Note: the PDK is modified. The flow below ran on ASAP7 with modified .lib files, in which the cells' delays, pin capacitances and power were randomly rescaled. The results are therefore not those of the original ASAP7. The other PDK files (.lef, .gds, wire RC) are unchanged.

===== src/rtl/ro_meas_pkg.sv =====
// Shared types and constants for the ring-oscillator frequency counter.
package ro_meas_pkg;

    // Measurement FSM states; encoding is visible on the status byte.
    typedef enum logic [1:0] {
        StIdle    = 2'd0,
        StArm     = 2'd1,
        StMeasure = 2'd2
    } ro_state_e;

    // byte_sel readout codes
    localparam logic [1:0] SelByte0  = 2'd0;
    localparam logic [1:0] SelByte1  = 2'd1;
    localparam logic [1:0] SelByte2  = 2'd2;
    localparam logic [1:0] SelStatus = 2'd3;

    // Status byte layout: {overflow, busy, continuous, 3'b0, state[1:0]}
    localparam int unsigned StatusOvfBit   = 7;
    localparam int unsigned StatusBusyBit  = 6;
    localparam int unsigned StatusContBit  = 5;
    localparam int unsigned StatusStateLsb = 0;

    // Readout width: the result is read over at most three bytes.
    localparam int unsigned ReadoutW = 24;

    function automatic logic [7:0] status_byte(input logic       ovf,
                                               input logic       busy,
                                               input logic       cont,
                                               input logic [1:0] st);
        logic [7:0] b;
        b                       = '0;
        b[StatusOvfBit]         = ovf;
        b[StatusBusyBit]        = busy;
        b[StatusContBit]        = cont;
        b[StatusStateLsb +: 2]  = st;
        return b;
    endfunction

endpackage


===== src/rtl/ro_sync_edge.sv =====
// Synchronizer chain for an asynchronous data input plus rising-edge detect.
module ro_sync_edge #(
    parameter int unsigned SYNC_STAGES = 2
) (
    input  logic clk,
    input  logic rst_n,
    input  logic async_in,
    output logic rise
);

    logic [SYNC_STAGES-1:0] sync_q, sync_d;
    logic                   hist_q, hist_d;

    // Shift the input through the chain; history holds the previous synced value.
    always_comb begin
        sync_d = {sync_q[SYNC_STAGES-2:0], async_in};
        hist_d = sync_q[SYNC_STAGES-1];
    end

    // Chain and history registers, free running.
    always_ff @(posedge clk or negedge rst_n) begin
        if (!rst_n) begin
            sync_q <= '0;
            hist_q <= 1'b0;
        end else begin
            sync_q <= sync_d;
            hist_q <= hist_d;
        end
    end

    assign rise = sync_q[SYNC_STAGES-1] & ~hist_q;

endmodule


===== src/rtl/ro_freq_counter.sv =====
// Counts synchronized rising edges of ro_in over a 2^GATE_LOG2-cycle gate window.
module ro_freq_counter
    import ro_meas_pkg::*;
#(
    parameter int unsigned CNT_W       = 24,
    parameter int unsigned GATE_LOG2   = 16,
    parameter int unsigned SYNC_STAGES = 2
) (
    input  logic             clk,
    input  logic             rst_n,
    input  logic             ena,
    input  logic             ro_in,
    input  logic             start,
    input  logic             continuous,
    input  logic [1:0]       byte_sel,
    output logic             busy,
    output logic             done,
    output logic             overflow,
    output logic [CNT_W-1:0] count,
    output logic [7:0]       byte_out
);

    ro_state_e            state_q, state_d;
    logic [GATE_LOG2-1:0] gate_q, gate_d;
    logic [CNT_W-1:0]     edge_q, edge_d;
    logic                 pend_q, pend_d;
    logic [CNT_W-1:0]     count_q, count_d;
    logic                 ovf_q, ovf_d;
    logic                 done_q, done_d;
    logic [7:0]           byte_q, byte_d;

    logic                 rise;
    logic [CNT_W-1:0]     edge_inc;
    logic                 pend_inc;
    logic [ReadoutW-1:0]  count_ext;

    ro_sync_edge #(
        .SYNC_STAGES (SYNC_STAGES)
    ) u_sync (
        .clk      (clk),
        .rst_n    (rst_n),
        .async_in (ro_in),
        .rise     (rise)
    );

    // Saturating edge count including this cycle's rise; the last gate cycle uses it directly.
    always_comb begin
        edge_inc = edge_q;
        pend_inc = pend_q;
        if (rise) begin
            if (edge_q == '1) begin
                pend_inc = 1'b1;
            end else begin
                edge_inc = edge_q + CNT_W'(1);
            end
        end
    end

    // FSM next state, gate/edge counters and result capture.
    always_comb begin
        state_d = state_q;
        gate_d  = gate_q;
        edge_d  = edge_q;
        pend_d  = pend_q;
        count_d = count_q;
        ovf_d   = ovf_q;
        done_d  = 1'b0;
        unique case (state_q)
            StIdle: begin
                if (ena && (start || continuous)) begin
                    state_d = StArm;
                end
            end
            StArm: begin
                gate_d  = '0;
                edge_d  = '0;
                pend_d  = 1'b0;
                state_d = ena ? StMeasure : StIdle;
            end
            StMeasure: begin
                if (!ena) begin
                    // Abort: partial count dropped, previous result kept.
                    state_d = StIdle;
                end else begin
                    gate_d = gate_q + GATE_LOG2'(1);
                    edge_d = edge_inc;
                    pend_d = pend_inc;
                    if (gate_q == '1) begin
                        count_d = edge_inc;
                        ovf_d   = pend_inc;
                        done_d  = 1'b1;
                        state_d = continuous ? StArm : StIdle;
                    end
                end
            end
            default: state_d = StIdle;
        endcase
    end

    // Zero-extend the result so bits at or above CNT_W read as 0.
    always_comb begin
        count_ext              = '0;
        count_ext[CNT_W-1:0]   = count_q;
    end

    // Readout mux, registered one cycle behind byte_sel.
    always_comb begin
        byte_d = '0;
        unique case (byte_sel)
            SelByte0:  byte_d = count_ext[7:0];
            SelByte1:  byte_d = count_ext[15:8];
            SelByte2:  byte_d = count_ext[23:16];
            SelStatus: byte_d = status_byte(ovf_q, busy, continuous, state_q);
            default:   byte_d = '0;
        endcase
    end

    // All state registers.
    always_ff @(posedge clk or negedge rst_n) begin
        if (!rst_n) begin
            state_q <= StIdle;
            gate_q  <= '0;
            edge_q  <= '0;
            pend_q  <= 1'b0;
            count_q <= '0;
            ovf_q   <= 1'b0;
            done_q  <= 1'b0;
            byte_q  <= '0;
        end else begin
            state_q <= state_d;
            gate_q  <= gate_d;
            edge_q  <= edge_d;
            pend_q  <= pend_d;
            count_q <= count_d;
            ovf_q   <= ovf_d;
            done_q  <= done_d;
            byte_q  <= byte_d;
        end
    end

    assign busy     = (state_q != StIdle);
    assign done     = done_q;
    assign overflow = ovf_q;
    assign count    = count_q;
    assign byte_out = byte_q;

endmodule

===== config.mk =====
export PLATFORM = asap7
export DESIGN_NAME = ro_freq_counter
export DESIGN_NICKNAME = d
export VERILOG_FILES = /design/src/rtl/ro_meas_pkg.sv /design/src/rtl/ro_sync_edge.sv /design/src/rtl/ro_freq_counter.sv
export SDC_FILE = /design/constraint.sdc
export NUM_CORES = 1
export LEC_CHECK = 0
export BUFFER_PORTS_ARGS = -buffer_cell BUFx2_ASAP7_75t_R
export CORE_MARGIN = 1
export CORE_UTILIZATION = 35
export CORNER = TC
export DETAILED_ROUTE_END_ITERATION = 10
export MAX_ROUTING_LAYER = M5
export SKIP_CTS_REPAIR_TIMING = 1
export SYNTH_ARGS = -nofsm -noshare
export SYNTH_HDL_FRONTEND = slang
export SYNTH_SLANG_ARGS = --single-unit
export TC_NLDM_LIB_FILES = /design/modified/asap7sc7p5t_AO_RVT_TT_nldm_211120.lib /design/modified/asap7sc7p5t_INVBUF_RVT_TT_nldm_220122.lib /design/modified/asap7sc7p5t_OA_RVT_TT_nldm_211120.lib /design/modified/asap7sc7p5t_SIMPLE_RVT_TT_nldm_211120.lib /design/modified/asap7sc7p5t_SEQ_RVT_TT_nldm_220123.lib

===== constraint.sdc =====
# times in ps, capacitances in fF
create_clock -name clk -period 560 [get_ports clk]
set_input_delay 28 -clock clk [delete_from_list [all_inputs] [get_ports clk]]
set_output_delay 28 -clock clk [all_outputs]
set_load 5 [all_outputs]

===== asap7_excerpts/config.mk =====
# Excerpt of asap7/config.mk
# The design's config.mk overrides what is set with ?=.
export DONT_USE_CELLS          = *x1p*_ASAP7* *xp*_ASAP7*
export DONT_USE_CELLS          += SDF* ICG*
export IO_PLACER_H             ?= M4
export IO_PLACER_V             ?= M5
export MIN_ROUTING_LAYER       ?= M2
export MIN_CLK_ROUTING_LAYER   ?= M4
export MAX_ROUTING_LAYER       ?= M7

===== asap7_excerpts/tech.lef =====
# Excerpt of asap7/lef/asap7_tech_1x_201209.lef
LAYER M1
  TYPE ROUTING ;
  DIRECTION VERTICAL ;
  PITCH 0.036 ;
  WIDTH 0.018 ;
END M1
LAYER M2
  TYPE ROUTING ;
  DIRECTION HORIZONTAL ;
  WIDTH 0.018 ;
  PITCH 0.045 0.036 ;
END M2
LAYER M3
  TYPE ROUTING ;
  DIRECTION VERTICAL ;
  PITCH 0.036 ;
  WIDTH 0.018 ;
END M3
LAYER M4
  TYPE ROUTING ;
  DIRECTION HORIZONTAL ;
  PITCH 0.048 ;
  WIDTH 0.024 ;
END M4
LAYER M5
  TYPE ROUTING ;
  DIRECTION VERTICAL ;
  PITCH 0.048 ;
  WIDTH 0.024 ;
END M5
LAYER M6
  TYPE ROUTING ;
  DIRECTION HORIZONTAL ;
  PITCH 0.064 ;
  WIDTH 0.032 ;
END M6
LAYER M7
  TYPE ROUTING ;
  DIRECTION VERTICAL ;
  PITCH 0.064 ;
  WIDTH 0.032 ;
  TYPE ROUTING ;
  DIRECTION VERTICAL ;
END M7
# Excerpt of asap7/lef/asap7sc7p5t_28_R_1x_220121a.lef
SITE asap7sc7p5t
  CLASS CORE ;
  SIZE 0.054 BY 0.270 ;
END asap7sc7p5t

===== asap7_excerpts/setRC.tcl =====
# Excerpt of asap7/setRC.tcl
# kohm/um and fF/um, for estimates until the routed wires are extracted.
set_layer_rc -layer M2 -resistance 4.62311E-02 -capacitance 1.84542E-01
set_layer_rc -layer M3 -resistance 3.63251E-02 -capacitance 1.53955E-01
set_layer_rc -layer M4 -resistance 2.03083E-02 -capacitance 1.89434E-01
set_layer_rc -layer M5 -resistance 1.93005E-02 -capacitance 1.71593E-01
set_layer_rc -layer M6 -resistance 1.18619E-02 -capacitance 1.76146E-01
set_layer_rc -layer M7 -resistance 1.25311E-02 -capacitance 1.47030E-01
set_wire_rc -signal -resistance 3.23151E-02 -capacitance 1.73323E-01
set_wire_rc -clock -resistance 5.13971E-02 -capacitance 1.44549E-01

===== asap7_excerpts/modified/cells.lib =====
/* modified .lib (not the original values) */
/* An excerpt, not the whole library; the values are the modified ones that the flow read. It holds,
   for a selection of cell families, the type with the most total area after synthesis of the first
   run. It also covers part of the worst setup path after synthesis of the first run. Delay tables
   are given for some arcs of that path, cut to the rows and columns near its slews and loads. Of an
   arc's conditions, only those that set its delay on the path are kept. The other tables are
   samples, cut to their first index points. All files have the units and conditions of the first.
   Other cells, attributes and tables are omitted. */
/* /design/modified/asap7sc7p5t_AO_RVT_TT_nldm_211120.lib (modified) */
library (asap7sc7p5t_AO_RVT_TT_nldm_211120) {
  delay_model : table_lookup;
  capacitive_load_unit (1,ff);
  leakage_power_unit : "1pW";
  time_unit : "1ps";
  voltage_unit : "1V";
  nom_voltage : 0.7;
  lu_table_template (delay_template_7x7_x1) {
    variable_1 : input_net_transition;
    variable_2 : total_output_net_capacitance;
  }
  power_lut_template (power_template_7x7_x1) {
    variable_1 : input_transition_time;
    variable_2 : total_output_net_capacitance;
  }
  cell (AO21x1_ASAP7_75t_R) {
    area : 0.08748;
    leakage_power () {
      value : 151.666;
    }
    pin (Y) {
      direction : output;
      function : "(A1 * A2) + (B)";
      timing () {
        related_pin : "A1";
        timing_sense : positive_unate;
        timing_type : combinational;
        cell_rise (delay_template_7x7_x1) {
          index_1 ("5, 10");
          index_2 ("0.72, 1.44");
          values ( \
            "16.1554, 19.3262", \
            "17.2288, 20.3982" \
          );
        }
      }
      internal_power () {
        related_pin : "B";
        when : "(!A1 * !A2)";
        rise_power (power_template_7x7_x1) {
          index_1 ("5, 10, 20");
          index_2 ("0.72, 1.44");
          values ( \
            "0.150597, 0.156638", \
            "0.144399, 0.150098", \
            "0.138326, 0.143129" \
          );
        }
      }
    }
    pin (A1) {
      direction : input;
      capacitance : 0.528224;
    }
    pin (A2) {
      direction : input;
      capacitance : 0.541519;
    }
    pin (B) {
      direction : input;
      capacitance : 0.5422;
    }
  }
}
/* /design/modified/asap7sc7p5t_INVBUF_RVT_TT_nldm_220122.lib (modified) */
library (asap7sc7p5t_INVBUF_RVT_TT_nldm_211120) {
  lu_table_template (delay_template_7x7_x1) {
    variable_1 : input_net_transition;
    variable_2 : total_output_net_capacitance;
  }
  power_lut_template (power_template_7x7_x1) {
    variable_1 : input_transition_time;
    variable_2 : total_output_net_capacitance;
  }
  cell (BUFx2_ASAP7_75t_R) {
    area : 0.0729;
    leakage_power () {
      value : 126.876;
    }
    pin (Y) {
      direction : output;
      function : "A";
    }
    pin (A) {
      direction : input;
      capacitance : 0.630449;
    }
  }
  cell (BUFx6f_ASAP7_75t_R) {
    area : 0.1458;
    pin (Y) {
      direction : output;
      function : "A";
      timing () {
        related_pin : "A";
        timing_sense : positive_unate;
        timing_type : combinational;
        cell_fall (delay_template_7x7_x1) {
          index_1 ("20, 40, 80");
          index_2 ("2.88, 5.76");
          values ( \
            "22.7486, 25.1224", \
            "29.1829, 31.6745", \
            "38.069, 40.7812" \
          );
        }
      }
    }
    pin (A) {
      direction : input;
      capacitance : 1.41939;
    }
  }
  cell (INVx1_ASAP7_75t_R) {
    area : 0.04374;
    leakage_power () {
      value : 38.3691;
    }
    pin (Y) {
      direction : output;
      function : "!A";
      timing () {
        related_pin : "A";
        timing_sense : negative_unate;
        timing_type : combinational;
        cell_rise (delay_template_7x7_x1) {
          index_1 ("5, 10, 20");
          index_2 ("0.72, 1.44");
          values ( \
            "6.28551, 8.95554", \
            "7.91642, 10.5705", \
            "10.5498, 13.8944" \
          );
        }
      }
      internal_power () {
        related_pin : "A";
        rise_power (power_template_7x7_x1) {
          index_1 ("5, 10, 20");
          index_2 ("0.72, 1.44, 2.88");
          values ( \
            "0.226131, 0.232048, 0.236045", \
            "0.216201, 0.221783, 0.223492", \
            "0.212719, 0.216247, 0.223261" \
          );
        }
      }
    }
    pin (A) {
      direction : input;
      capacitance : 0.632327;
    }
  }
}
/* /design/modified/asap7sc7p5t_OA_RVT_TT_nldm_211120.lib (modified) */
library (asap7sc7p5t_OA_RVT_TT_nldm_211120) {
  lu_table_template (delay_template_7x7_x1) {
    variable_1 : input_net_transition;
    variable_2 : total_output_net_capacitance;
  }
  cell (OAI21x1_ASAP7_75t_R) {
    area : 0.11664;
    leakage_power () {
      value : 85.4519;
    }
    pin (Y) {
      direction : output;
      function : "(!A1 * !A2) + (!B)";
      timing () {
        related_pin : "B";
        timing_sense : negative_unate;
        timing_type : combinational;
        when : "(!A1 * A2)";
        cell_rise (delay_template_7x7_x1) {
          index_1 ("10, 20");
          index_2 ("0.72, 1.44, 2.88");
          values ( \
            "8.43881, 10.2402, 13.4767", \
            "11.167, 13.6269, 17.636" \
          );
        }
      }
    }
    pin (A1) {
      direction : input;
      capacitance : 1.05678;
    }
    pin (A2) {
      direction : input;
      capacitance : 0.904872;
    }
    pin (B) {
      direction : input;
      capacitance : 1.18816;
    }
  }
}
/* /design/modified/asap7sc7p5t_SIMPLE_RVT_TT_nldm_211120.lib (modified) */
library (asap7sc7p5t_SIMPLE_RVT_TT_nldm_211120) {
  lu_table_template (delay_template_7x7_x1) {
    variable_1 : input_net_transition;
    variable_2 : total_output_net_capacitance;
  }
  cell (AND2x2_ASAP7_75t_R) {
    area : 0.08748;
    leakage_power () {
      value : 131.812;
    }
    pin (Y) {
      direction : output;
      function : "(A * B)";
      timing () {
        related_pin : "A";
        timing_sense : positive_unate;
        timing_type : combinational;
        cell_rise (delay_template_7x7_x1) {
          index_1 ("5, 10");
          index_2 ("1.44, 2.88, 5.76");
          values ( \
            "19.4254, 23.0074, 29.2308", \
            "20.6363, 24.2075, 30.4549" \
          );
        }
      }
    }
    pin (A) {
      direction : input;
      capacitance : 0.396327;
    }
    pin (B) {
      direction : input;
      capacitance : 0.431584;
    }
  }
  cell (NAND2x1_ASAP7_75t_R) {
    area : 0.08748;
    leakage_power () {
      value : 55.6537;
    }
    pin (Y) {
      direction : output;
      function : "(!A) + (!B)";
      timing () {
        related_pin : "A";
        timing_sense : negative_unate;
        timing_type : combinational;
        cell_rise (delay_template_7x7_x1) {
          index_1 ("5, 10, 20");
          index_2 ("0.72, 1.44, 2.88");
          values ( \
            "13.0751, 16.81, 24.0947", \
            "15.2365, 19.094, 26.3544", \
            "19.8459, 23.6307, 30.981" \
          );
        }
      }
    }
    pin (A) {
      direction : input;
      capacitance : 1.04959;
    }
    pin (B) {
      direction : input;
      capacitance : 1.04975;
    }
  }
  cell (NOR2x1_ASAP7_75t_R) {
    area : 0.08748;
    leakage_power () {
      value : 55.8027;
    }
    pin (Y) {
      direction : output;
      function : "(!A * !B)";
      timing () {
        related_pin : "A";
        timing_sense : negative_unate;
        timing_type : combinational;
        cell_rise (delay_template_7x7_x1) {
          index_1 ("5, 10, 20");
          index_2 ("0.72, 1.44, 2.88");
          values ( \
            "8.35653, 10.8827, 15.8593", \
            "9.71036, 12.2565, 17.2589", \
            "11.8598, 14.693, 19.7223" \
          );
        }
      }
    }
    pin (A) {
      direction : input;
      capacitance : 0.811102;
    }
    pin (B) {
      direction : input;
      capacitance : 0.823916;
    }
  }
  cell (OR3x1_ASAP7_75t_R) {
    area : 0.08748;
    leakage_power () {
      value : 68.1627;
    }
    pin (Y) {
      direction : output;
      function : "(A) + (B) + (C)";
    }
    pin (A) {
      direction : input;
      capacitance : 0.621084;
    }
    pin (B) {
      direction : input;
      capacitance : 0.580715;
    }
    pin (C) {
      direction : input;
      capacitance : 0.581015;
    }
  }
  cell (OR4x1_ASAP7_75t_R) {
    area : 0.10206;
    pin (Y) {
      direction : output;
      function : "(A) + (B) + (C) + (D)";
      timing () {
        related_pin : "A";
        timing_sense : positive_unate;
        timing_type : combinational;
        cell_fall (delay_template_7x7_x1) {
          index_1 ("40, 80, 160");
          index_2 ("0.72, 1.44, 2.88");
          values ( \
            "43.4497, 47.783, 54.7732", \
            "52.7968, 57.2498, 64.7101", \
            "66.7213, 71.4486, 78.7785" \
          );
        }
      }
    }
    pin (A) {
      direction : input;
      capacitance : 0.625984;
    }
    pin (B) {
      direction : input;
      capacitance : 0.579448;
    }
    pin (C) {
      direction : input;
      capacitance : 0.575166;
    }
    pin (D) {
      direction : input;
      capacitance : 0.595594;
    }
  }
  cell (TIEHIx1_ASAP7_75t_R) {
    area : 0.04374;
    leakage_power () {
      value : 0.780381;
    }
    pin (H) {
      direction : output;
      function : "1";
    }
  }
  cell (XNOR2x2_ASAP7_75t_R) {
    area : 0.16038;
    leakage_power () {
      value : 177.403;
    }
    pin (Y) {
      direction : output;
      function : "(A * B) + (!A * !B)";
      timing () {
        related_pin : "A";
        timing_sense : positive_unate;
        timing_type : combinational;
        when : "B";
        cell_rise (delay_template_7x7_x1) {
          index_1 ("5, 10, 20");
          index_2 ("1.44, 2.88");
          values ( \
            "20.5566, 24.0258", \
            "21.6404, 25.1092", \
            "23.7508, 27.2081" \
          );
        }
      }
    }
    pin (A) {
      direction : input;
      capacitance : 0.81703;
    }
    pin (B) {
      direction : input;
      capacitance : 0.789892;
    }
  }
}
/* /design/modified/asap7sc7p5t_SEQ_RVT_TT_nldm_220123.lib (modified) */
library (asap7sc7p5t_SEQ_RVT_TT_nldm_220123) {
  lu_table_template (delay_template_7x7) {
    variable_1 : input_net_transition;
    variable_2 : total_output_net_capacitance;
  }
  power_lut_template (passive_power_template_7x1) {
    variable_1 : input_transition_time;
  }
  cell (DFFASRHQNx1_ASAP7_75t_R) {
    area : 0.37908;
    leakage_power () {
      value : 343.38;
    }
    pin (QN) {
      direction : output;
      function : "IQN";
      timing () {
        related_pin : "CLK";
        timing_sense : non_unate;
        timing_type : rising_edge;
        cell_fall (delay_template_7x7) {
          index_1 ("5, 10");
          index_2 ("2.88, 5.76, 11.52");
          values ( \
            "85.3644, 102.42, 129.87", \
            "87.5607, 104.616, 132.072" \
          );
        }
      }
    }
    pin (CLK) {
      direction : input;
      capacitance : 0.393464;
      internal_power () {
        when : "(!D * !RESETN * !SETN * !QN)";
        rise_power (passive_power_template_7x1) {
          index_1 ("5, 10, 20");
          values ( \
            "0.37382, 0.369751, 0.362919" \
          );
        }
      }
    }
    pin (D) {
      direction : input;
      capacitance : 0.477427;
    }
    pin (RESETN) {
      direction : input;
      capacitance : 0.628821;
    }
    pin (SETN) {
      direction : input;
      capacitance : 0.917532;
    }
    ff (IQN,IQNN) {
      clear : "!SETN";
      clocked_on : "CLK";
      next_state : "!D";
      preset : "!RESETN";
    }
  }
}

The following results are with the modified .lib, not the original.
== Use of the excerpt's cells after synthesis of the first run ==
Instances and area
  DFFASRHQNx1: number 80, area of all instances 30.326 um^2
  AO21x1: number 55, area of all instances 4.811 um^2
  INVx1: number 71, area of all instances 3.106 um^2
  OR3x1: number 30, area of all instances 2.624 um^2
  OAI21x1: number 22, area of all instances 2.566 um^2
  AND2x2: number 23, area of all instances 2.012 um^2
  OR4x1: number 19, area of all instances 1.939 um^2
  BUFx2: number 24, area of all instances 1.750 um^2
  NAND2x1: number 19, area of all instances 1.662 um^2
  NOR2x1: number 19, area of all instances 1.662 um^2
  XNOR2x2: number 9, area of all instances 1.443 um^2
  BUFx6f: number 2, area of all instances 0.292 um^2
  TIEHIx1: number 1, area of all instances 0.044 um^2
  types not in the excerpt (18): number 106, area of all instances 12.714 um^2
  total: number 480, area of all instances 66.951 um^2

== Cell delays on the worst setup path before layout of the first run ==
No wires, ideal clock.
Start of the path
  kind: register to register
  launch clock arrival: 0.0 ps
Arc by arc
  DFFASRHQNx1: timing arc CLK->QN, edges rise->fall, input slew 0.0 ps, output load 5.16 fF, arc delay 96.7 ps, output arrival 96.7 ps
  OR4x1: timing arc A->Y, edges fall->fall, input slew 66.9 ps, output load 0.58 fF, arc delay 48.9 ps, output arrival 145.6 ps
  OR3x1: timing arc B->Y, edges fall->fall, input slew 15.1 ps, output load 0.74 fF, arc delay 32.0 ps, output arrival 177.6 ps
  BUFx3: timing arc A->Y, edges fall->fall, input slew 13.7 ps, output load 5.67 fF, arc delay 27.3 ps, output arrival 204.9 ps
  OR3x2: timing arc B->Y, edges fall->fall, input slew 18.5 ps, output load 3.12 fF, arc delay 45.1 ps, output arrival 250.0 ps
  BUFx6f: timing arc A->Y, edges fall->fall, input slew 22.2 ps, output load 5.56 fF, arc delay 25.7 ps, output arrival 275.6 ps
  BUFx2: timing arc A->Y, edges fall->fall, input slew 12.0 ps, output load 5.68 fF, arc delay 31.1 ps, output arrival 306.7 ps
  OR3x1: timing arc A->Y, edges fall->fall, input slew 25.0 ps, output load 1.19 fF, arc delay 35.7 ps, output arrival 342.5 ps
  OAI21x1: timing arc B->Y, edges fall->rise, input slew 17.1 ps, output load 0.48 fF, arc delay 9.6 ps, output arrival 352.1 ps
End of the path
  arrival: 352.1 ps
  required time: 525.2 ps
  slack: 173.1 ps

The following results are with the modified .lib, not the original.
==> results of run 1 <==
state kept, by name, summed over array words and instances, names as in the netlist:
| register | cells |
|---|---|
| u_sync.hist_q | 1 |
| count | 24 |
| u_sync.sync_q | 2 |
| gate_q | 16 |
| byte_out | 8 |
| done | 1 |
| state_q | 2 |
| edge_q | 24 |
| pend_q | 1 |
| overflow | 1 |
layout make-up:
cell class	count	area (µm²)	area share
Multi-Input combinational cell	300	31.3	0.400
Sequential cell	80	30.3	0.388
Timing Repair Buffer	59	4.42	0.0566
Tie cell	80	3.50	0.0448
Inverter	71	3.11	0.0398
Tap cell	100	2.92	0.0374
Clock buffer	12	1.88	0.0241
Clock inverter	4	0.656	0.00840
power by group:
group          switching, mW  internal, mW
registers             0.0128         0.156
logic                 0.0315        0.0338
clock network         0.0655         0.122
total                  0.110         0.312
cell usage after synthesis, drive strengths merged (9+ instances only):
cell type / instances / area [µm²]
AND2: 23 / 2.01
AND3: 14 / 1.22
AO21: 55 / 4.81
BUF: 28 / 2.22
DFFASRHQN: 80 / 30.3
INV: 71 / 3.11
NAND2: 19 / 1.66
NOR2: 19 / 1.66
OA21: 13 / 1.33
OA211: 17 / 1.98
OAI21: 22 / 2.57
OR2: 9 / 0.787
OR3: 31 / 2.73
OR4: 19 / 1.94
XNOR2: 9 / 1.44
worst min-delay path by stage:
stage | to | from | cells past startpoint
floorplan | byte_out[0] | rst_n | 0
global placement | u_sync.sync_q[0] | ro_in | 1
detailed placement | u_sync.sync_q[0] | ro_in | 1
CTS | u_sync.sync_q[0] | ro_in | 1
global route | edge_q[13] | rst_n | 2
finish | edge_q[13] | rst_n | 2
worst max-delay path, delay by kind of cell (launching register included):
kind	cells	cell delay, ps
AOI/OAI and AO/OA	1	43
and+or+nand+nor	4	212
DFF	1	116
buffers and inverters	1	42
layer usage:
layer	track usage	wire [µm]	part of all wire
M2	0.171	581	0.42
M3	0.129	666	0.48
M4	0.0142	106	0.076
M5	0.0258	38	0.027
M6	-	0	0
M7	-	0	0
layout by cell type (no fill, tap or decap), types with 13 or more instances in the layout:
| cell | n |
|---|---|
| OR4x1 | 19 |
| INVx1 | 71 |
| TIEHIx1 | 80 |
| BUFx2 | 55 |
| OA211x2 | 17 |
| NAND2x1 | 19 |
| AND3x1 | 14 |
| NOR2x1 | 19 |
| AO21x1 | 55 |
| OAI21x1 | 22 |
| AND2x2 | 23 |
| DFFASRHQNx1 | 80 |
| OR3x1 | 30 |
| OA21x2 | 13 |
kinds of logic (layout without fill, tap and decap cells):
group,after synthesis,after routing,synth area share
XOR/XNOR,13,13,0.0311
buffers and inverters,99,146,0.0795
flip-flops,80,80,0.453
AND/OR/NAND/NOR,150,150,0.209
AO/OA/AOI/OAI,137,137,0.227
other,1,80,0.000653
stage by stage:
stage	power, mW	worst slack (ps)	cells	util
2_1_floorplan	0.226	173	559	-
3_3_place_gp	0.235	149	677	0.401
3_5_place_dp	0.236	144	677	0.401
4_1_cts	0.421	137	693	0.415
5_1_grt	0.433	119	706	0.420
6_report	0.422	135	706	0.420
==> impl_metrics.toml, run 1 <==
[sta]
slew_headroom = 0.277
max_freq_ghz = 2.35
finalCritPeriodShare = 0.759
tightestPinTransition_ps = 231
slew_viol_final = 0
setup_viol = 0
fin_crit_ps = 425
grt_setup_unrepaired = "false"
tns_ps = 0
hold_ws_ps = -0.922
skew_ps = 5.39
hold_viol_final = 1

[route]
drt-pass1-iter-count = 6
drc = 0
wl_per_cell_um = 1.97
drtIter0Drc = 112
viasPerCell = 6.71
routed_wl_mm = 1.39
antenna_left = 0
vias = 4739

[cts]
clockBufferDepth = 2
htree_num_levels = 3
cts.clk_slew.worst_paths_ps = 30
insertion_delay_ps = 72
cts_tree = "built"
cts_buffers = 9
ctsRootBufferMaster = "BUFx4"
clock-sinks = 80

[floorplan]
start_util = 0.360
fp-row-count = 50
core_um2 = 186
die_width_um = 15.8
ios = 43
die-area_um2 = 251
die_h_um = 15.8

[critical_path]
worstReg2RegEnd = "count[5]"
cp-startpoint = "gate_q[0]"
cp_max_fo = 30
cpMaxStageDelayCell = "DFFASRHQNx1"
rrSetupSlack_ps = 135
cp-endpoint = "count[5]"
slowest_delay_ps = 116
r2r_start = "gate_q[0]"
crit_chain = "OR4x1 -> OR3x1 -> OR3x2 -> BUFx3 -> OR5x1 -> OA211x2"
rr_worst_depth = 6
worst-setup-path-type = "flip-flop to flip-flop"
required_ps = 625
crit_arrival_ps = 490
worstSetupEndpointType = "flip-flop"
crit_path_start_kind = "flip-flop"

[cells_and_area]
nets = 609
final_area_um2 = 78.1
area_growth_pct = 16.6
antenna_cells = 0
fill_cells = 934
drive_gt1_frac = 0.252

[grt]
grt_max_degree = 52
grt_usage = 0.0901
overflow = 0
grt_pass1_vias = 4209
grt_pass1_wl_mm = 2.18

[job]
max_cap_viol_count = 0

[place]
dp_hpwl_um = 997
io_buffers = 42
place.gp.congestion = 0.621
dpl_cell_area_um2 = 74.6

[power]
power_density_nw_per_um2 = 5400
ir_drop_mv = 1.67
p_leak_nw = 51.9

[yosys]
yosys_warnings = 1
async_reset_ff_frac = 1.00
synth_area_um2 = 67.0
synth_area_per_cell_um2 = 0.139
synth.distinct_cells = 31
yosys_most_used_dff = "DFFASRHQNx1"
synth.yosys.seq_area_share = 0.453
synth_cells = 480
ys_ff_latch = 80

[min_path]
hp-class = "primary input to async pin"

[status]
status = "finished with violations"
violations = "negative hold slack"
(Power assumes the default switching activity.)
==> inputs of run 2 (changes only) <==
Clock period 560 ps to 440 ps, I/O delays scaled along.
The following results are with the modified .lib, not the original.
==> run 2 against run 1 <==
Against the previous run: the run now ends clean; core utilization up 0.67 points; worst setup slack got worse by 93 ps; largest cell class unchanged; largest power group unchanged; combinational power grew 58%; cell count grew 2.3%; critical path type unchanged; hold slack better by 5.7 ps; sequential share of layout area is 0.61 points lower; highest routed layer unchanged; flip-flop and latch count stayed put.
==> impl_metrics.toml, run 2 (synthesis results as in run 1) <==
[floorplan]
start_util = 0.360
ios = 43
die-area_um2 = 251
core_um2 = 186
fp-row-count = 50
die_width_um = 15.8
die_h_um = 15.8

[grt]
grt_pass1_wl_mm = 2.24
grt_usage = 0.0926
overflow = 0
grt_max_degree = 55
grt_pass1_vias = 4274

[cts]
htree_num_levels = 3
clock-sinks = 80
insertion_delay_ps = 73
clockBufferDepth = 2
cts_buffers = 9
cts_tree = "built"
ctsRootBufferMaster = "BUFx4"
cts.clk_slew.worst_paths_ps = 31

[critical_path]
r2r_start = "gate_q[9]"
crit_arrival_ps = 463
cp-endpoint = "count[5]"
cp_max_fo = 30
cp-startpoint = "gate_q[9]"
required_ps = 506
worstSetupEndpointType = "flip-flop"
rr_worst_depth = 6
rrSetupSlack_ps = 42
worstReg2RegEnd = "count[5]"
worst-setup-path-type = "flip-flop to flip-flop"
crit_path_start_kind = "flip-flop"

[route]
route.m4.wl_um = 124
routed_wl_mm = 1.47
viasPerCell = 6.85
drc = 0
antenna_left = 0
dr_wl_m3_um = 701
vias = 4948
drtIter0Drc = 122
wl_per_cell_um = 2.03
drt-pass1-iter-count = 4
drt-m2-wl_um = 602

[sta]
hold_viol_final = 0
fin_crit_ps = 398
finalCritPeriodShare = 0.903
grt_setup_unrepaired = "false"
tightestPinTransition_ps = 216
max_freq_ghz = 2.52
skew_ps = 5.88
tns_ps = 0
setup_viol = 0
slew_viol_final = 0
slew_headroom = 0.325

[job]
max_cap_viol_count = 0

[place]
place.gp.congestion = 0.636
io_buffers = 42
dp_hpwl_mm = 1.07
dp.cells = 692

[min_path]
hp-class = "primary input to async pin"

[power]
p_total_mw = 0.559
power_density_nw_per_um2 = 7050
ir_drop_mv = 2.92
p_leak_nw = 54.6

[cells_and_area]
antenna_cells = 0
drive_gt1_frac = 0.272
fin_cells = 722
mostFrequentLayoutCells = "DFFASRHQNx1, TIEHIx1, INVx1, BUFx2, AO21x1"
area_growth_pct = 18.4
utilization = 0.427
nets = 625
fill_cells = 975

[status]
status = "completed"
==> run 2: cell count changes in the layout (fill, tap and decap cells not counted), sizes merged <==
| cell | previous run | this run |
|---|---|---|
| BUF | 71 | 88 |
| CKINVDC | 1 | 0 |
==> run 2: how the worst min path moves through the flow <==
stage | depth (start not counted) | slack [ps] | endpoint | startpoint
2_1_floorplan | 0 | -5 | byte_out[0] | rst_n
3_3_place_gp | 1 | 26 | u_sync.sync_q[0] | ro_in
3_5_place_dp | 1 | 26 | u_sync.sync_q[0] | ro_in
4_1_cts | 1 | -60 | u_sync.sync_q[0] | ro_in
5_1_grt | 4 | 0.7 | byte_out[4] | byte_sel[0]
6_report | 3 | 5 | edge_q[21] | rst_n
==> run 2: cell type report <==
type | count | area [µm²] | share of cell area
Clock buffer | 13 | 2.08 | 0.0263
Timing Repair Buffer | 75 | 5.80 | 0.0732
Multi-Input combinational cell | 300 | 31.3 | 0.394
Tie cell | 80 | 3.50 | 0.0441
Tap cell | 100 | 2.92 | 0.0368
Clock inverter | 3 | 0.306 | 0.00386
Inverter | 71 | 3.11 | 0.0392
Sequential cell | 80 | 30.3 | 0.382
==> run 2: per-stage QoR <==
stage	hold WS [ps]	worst slack, ps	area (µm²)
2_1_floorplan	-4.88	53.1	70.4
3_3_place_gp	26.0	55.4	75.9
3_5_place_dp	26.0	47.3	75.9
4_1_cts	-60.1	40.5	78.3
5_1_grt	0.690	27.9	79.3
6_report	4.80	42.5	79.3
==> run 2: where the power goes <==
group	internal, mW	leakage [nW]	total, mW	switching (mW)
clock network	0.168	3.00	0.250	0.0822
registers	0.198	14.1	0.206	0.00839
logic	0.0526	37.5	0.103	0.0502
==> run 2: worst max-delay path, stage by stage, from the launching register on <==
cell,delay (ps)
DFFASRHQNx1,97
OR4x1,59
OR4x1,50
OR3x2,42
BUFx3,43
OR5x1,55
OA211x2,43
==> run 2: metal layers <==
metal	global-route usage	share of wire	vias to the layer above
M4	0.0142	0.085	29
M6	-	0	0
M1	-	-	1835
M5	0.0250	0.025	0
M7	-	0	-
M3	0.133	0.48	271
M2	0.177	0.41	2813
==> inputs of run 3 (changes only) <==
Settings changed: ABC_AREA from default to 1.
The following results are with the modified .lib, not the original.
==> run 3 against run 2 <==
Against the previous run: total power shrank 2.4%; critical path depth increased by 5; die area increased by 3.0%; global-route usage fell by 0.73 points; hold slack gained 0.59 ps; register-to-register slack improved by 46 ps; clock skew is 0.70 ps lower; flip-flop and latch count did not move; clock power shrank 13%; final area up 1.9%; non-clock buffer count decreased by 10; sequential share of layout area down 0.72 points.
==> impl_metrics.toml, run 3 <==
[critical_path]
cpMaxStageDelayCell = "DFFASRHQNx1"
slowest_delay_ps = 87
worstSetupEndpointType = "flip-flop"
rrSetupSlack_ps = 89
crit_path_start_kind = "flip-flop"
cpMostUsedCell = "NOR2x1"
cp_max_fo = 47
critPathTopFamily = "simple AND/OR/NAND/NOR gates"
crit_arrival_ps = 403
required_ps = 492
crit_chain = "NOR2x1 -> INVx1 -> NOR2x1 -> INVx2 -> NOR2x2 -> NAND2x1 -> NOR2x2 -> AND3x4 -> INVx2 -> NOR2x1 -> NOR2x1"
worst-setup-path-type = "flip-flop to flip-flop"
crit_buf_inv = 3

[floorplan]
die_width_um = 16.1
die_h_um = 16.1
die-area_um2 = 258
core_um2 = 193
fp-row-count = 51
start_util = 0.360
ios = 43

[power]
power_density_nw_per_um2 = 6750
p_leak_nw = 53.0
ir_drop_mv = 2.91

[cells_and_area]
antenna_cells = 0
final_common_cell = "INVx1"
register_area_um2 = 30.3
nets = 663
multi_input_area_um2 = 31.5
fill_cells = 1005
final_area_um2 = 80.8
area_growth_pct = 16.7
drive_gt1_frac = 0.215
fin_cells = 762
mostFrequentLayoutCells = "INVx1, NOR2x1, DFFASRHQNx1, TIEHIx1, BUFx2"

[cts]
ctsRootBufferMaster = "BUFx4"
cts.clk_slew.worst_paths_ps = 27
htree_num_levels = 3
clockBufferDepth = 2
cts_buffers = 9
clock-sinks = 80
cts_tree = "built"
insertion_delay_ps = 71

[sta]
slew_viol_final = 0
grt_setup_unrepaired = "false"
finalCritPeriodShare = 0.798
slew_headroom = 0.440
fin_crit_ps = 351
hold_ws_ps = 5.40
hold_viol_final = 0
max_freq_ghz = 2.85
tns_ps = 0
tightestPinTransition_ps = 179
setup_viol = 0
skew_ps = 5.17

[yosys]
synth.distinct_cells = 31
async_reset_ff_frac = 1.00
yosys_warnings = 1
synthTopCellsByCount = "INVx1, NOR2x1, DFFASRHQNx1, AOI21x1, AND3x1"
synth.yosys.seq_area_share = 0.438
yosysMostFrequentCell = "INVx1"
synth_area_leader_cell = "DFFASRHQNx1"
synth_top_area_share = 0.438
synth_cells = 513
synth_area_um2 = 69.2
yosys_most_used_dff = "DFFASRHQNx1"
ys_ff_latch = 80
synth_area_per_cell_um2 = 0.135
synth.area.top_cells = "DFFASRHQNx1, NOR2x1, AOI21x1"

[status]
status = "completed"

[place]
dpl_cell_area_um2 = 77.4
dp.cells = 728
dp_hpwl_um = 987
place.gp.congestion = 0.609
io_buffers = 42

[route]
wl_per_cell_um = 1.76
vias = 4523
drtIter0Drc = 86
viasPerCell = 5.94
antenna_left = 0
drc = 0
drt-pass1-iter-count = 3
routed_wl_mm = 1.34

[job]
max_cap_viol_count = 0

[grt]
overflow = 0
grt_pass1_vias = 4122
grt_usage = 0.0853
grt_max_degree = 48
grt_pass1_wl_mm = 2.15

[min_path]
hp-class = "primary input to flip-flop"
==> run 3: cell count changes after synthesis, moves of 11 or more <==
cell / before / now
NOR2x1: 19 / 111
AO21x1: 55 / 7
INVx1: 71 / 119
AOI21x1: 6 / 53
OR3x1: 30 / 1
BUFx2: 24 / 3
OR4x1: 19 / 1
OA211x2: 17 / 1
OAI21x1: 22 / 11
==> run 3: report_power, final <==
group	internal, mW	switching (mW)
sequential	0.189	0.00532
clock	0.141	0.0771
combinational	0.0505	0.0828
==> run 3: area by class of cell <==
class | instances | area share
sequential | 80 | 0.375
tap | 102 | 0.0368
timing repair buffer | 65 | 0.0595
inverter | 127 | 0.0702
clock inverter | 4 | 0.00397
multi-input combinational | 292 | 0.389
tie | 80 | 0.0433
clock buffer | 12 | 0.0218
==> run 3: cell families after synthesis <==
kind of cell    Yosys count  synth area share
other cells               1          0.000632
flops                    80             0.438
buf+inv                 140             0.107
xor+xnor                 11            0.0255
compound gates          102             0.179
simple gates            179             0.250
==> run 3: path summary, 6_finish.rpt <==
kind / startpoint / end / cells after the start
max: gate_q[5] / count[18] / 11
min: byte_sel[0] / byte_out[1] / 5
max reg2reg: gate_q[5] / count[18] / 11
min reg2reg: u_sync.sync_q[0] / u_sync.sync_q[1] / 1
max in group asynchronous: rst_n / gate_q[8] / 4
min in group asynchronous: rst_n / count[10] / 4
==> run 3: metrics by stage <==
step	setup WS (ps)	total power [mW]	util
after global routing	74.4	0.563	0.420
after CTS	95.3	0.539	0.413
after floorplan	146	0.309	-
final	88.9	0.546	0.420
after global placement	102	0.323	0.402
after detailed placement	98.1	0.324	0.402
==> run 3: per-layer routing <==
metal / routed length (µm) / GRT usage / share of wire / vias up
M1: - / - / - / 1765
M4: 80 / 0.0142 / 0.060 / 33
M3: 637 / 0.123 / 0.48 / 186
M6: 0 / - / 0 / 0
M7: 0 / - / 0 / -
M2: 585 / 0.162 / 0.44 / 2539
M5: 36 / 0.0231 / 0.027 / 0
==> run 3: worst register-to-register path, stage by stage, from the launching register on <==
cell and delay (ps):
DFFASRHQNx1 87, NOR2x1 17, INVx1 13, NOR2x1 11
INVx2 12, NOR2x2 10, NAND2x1 21, NOR2x2 17
AND3x4 59, INVx2 57, NOR2x1 18, NOR2x1 10
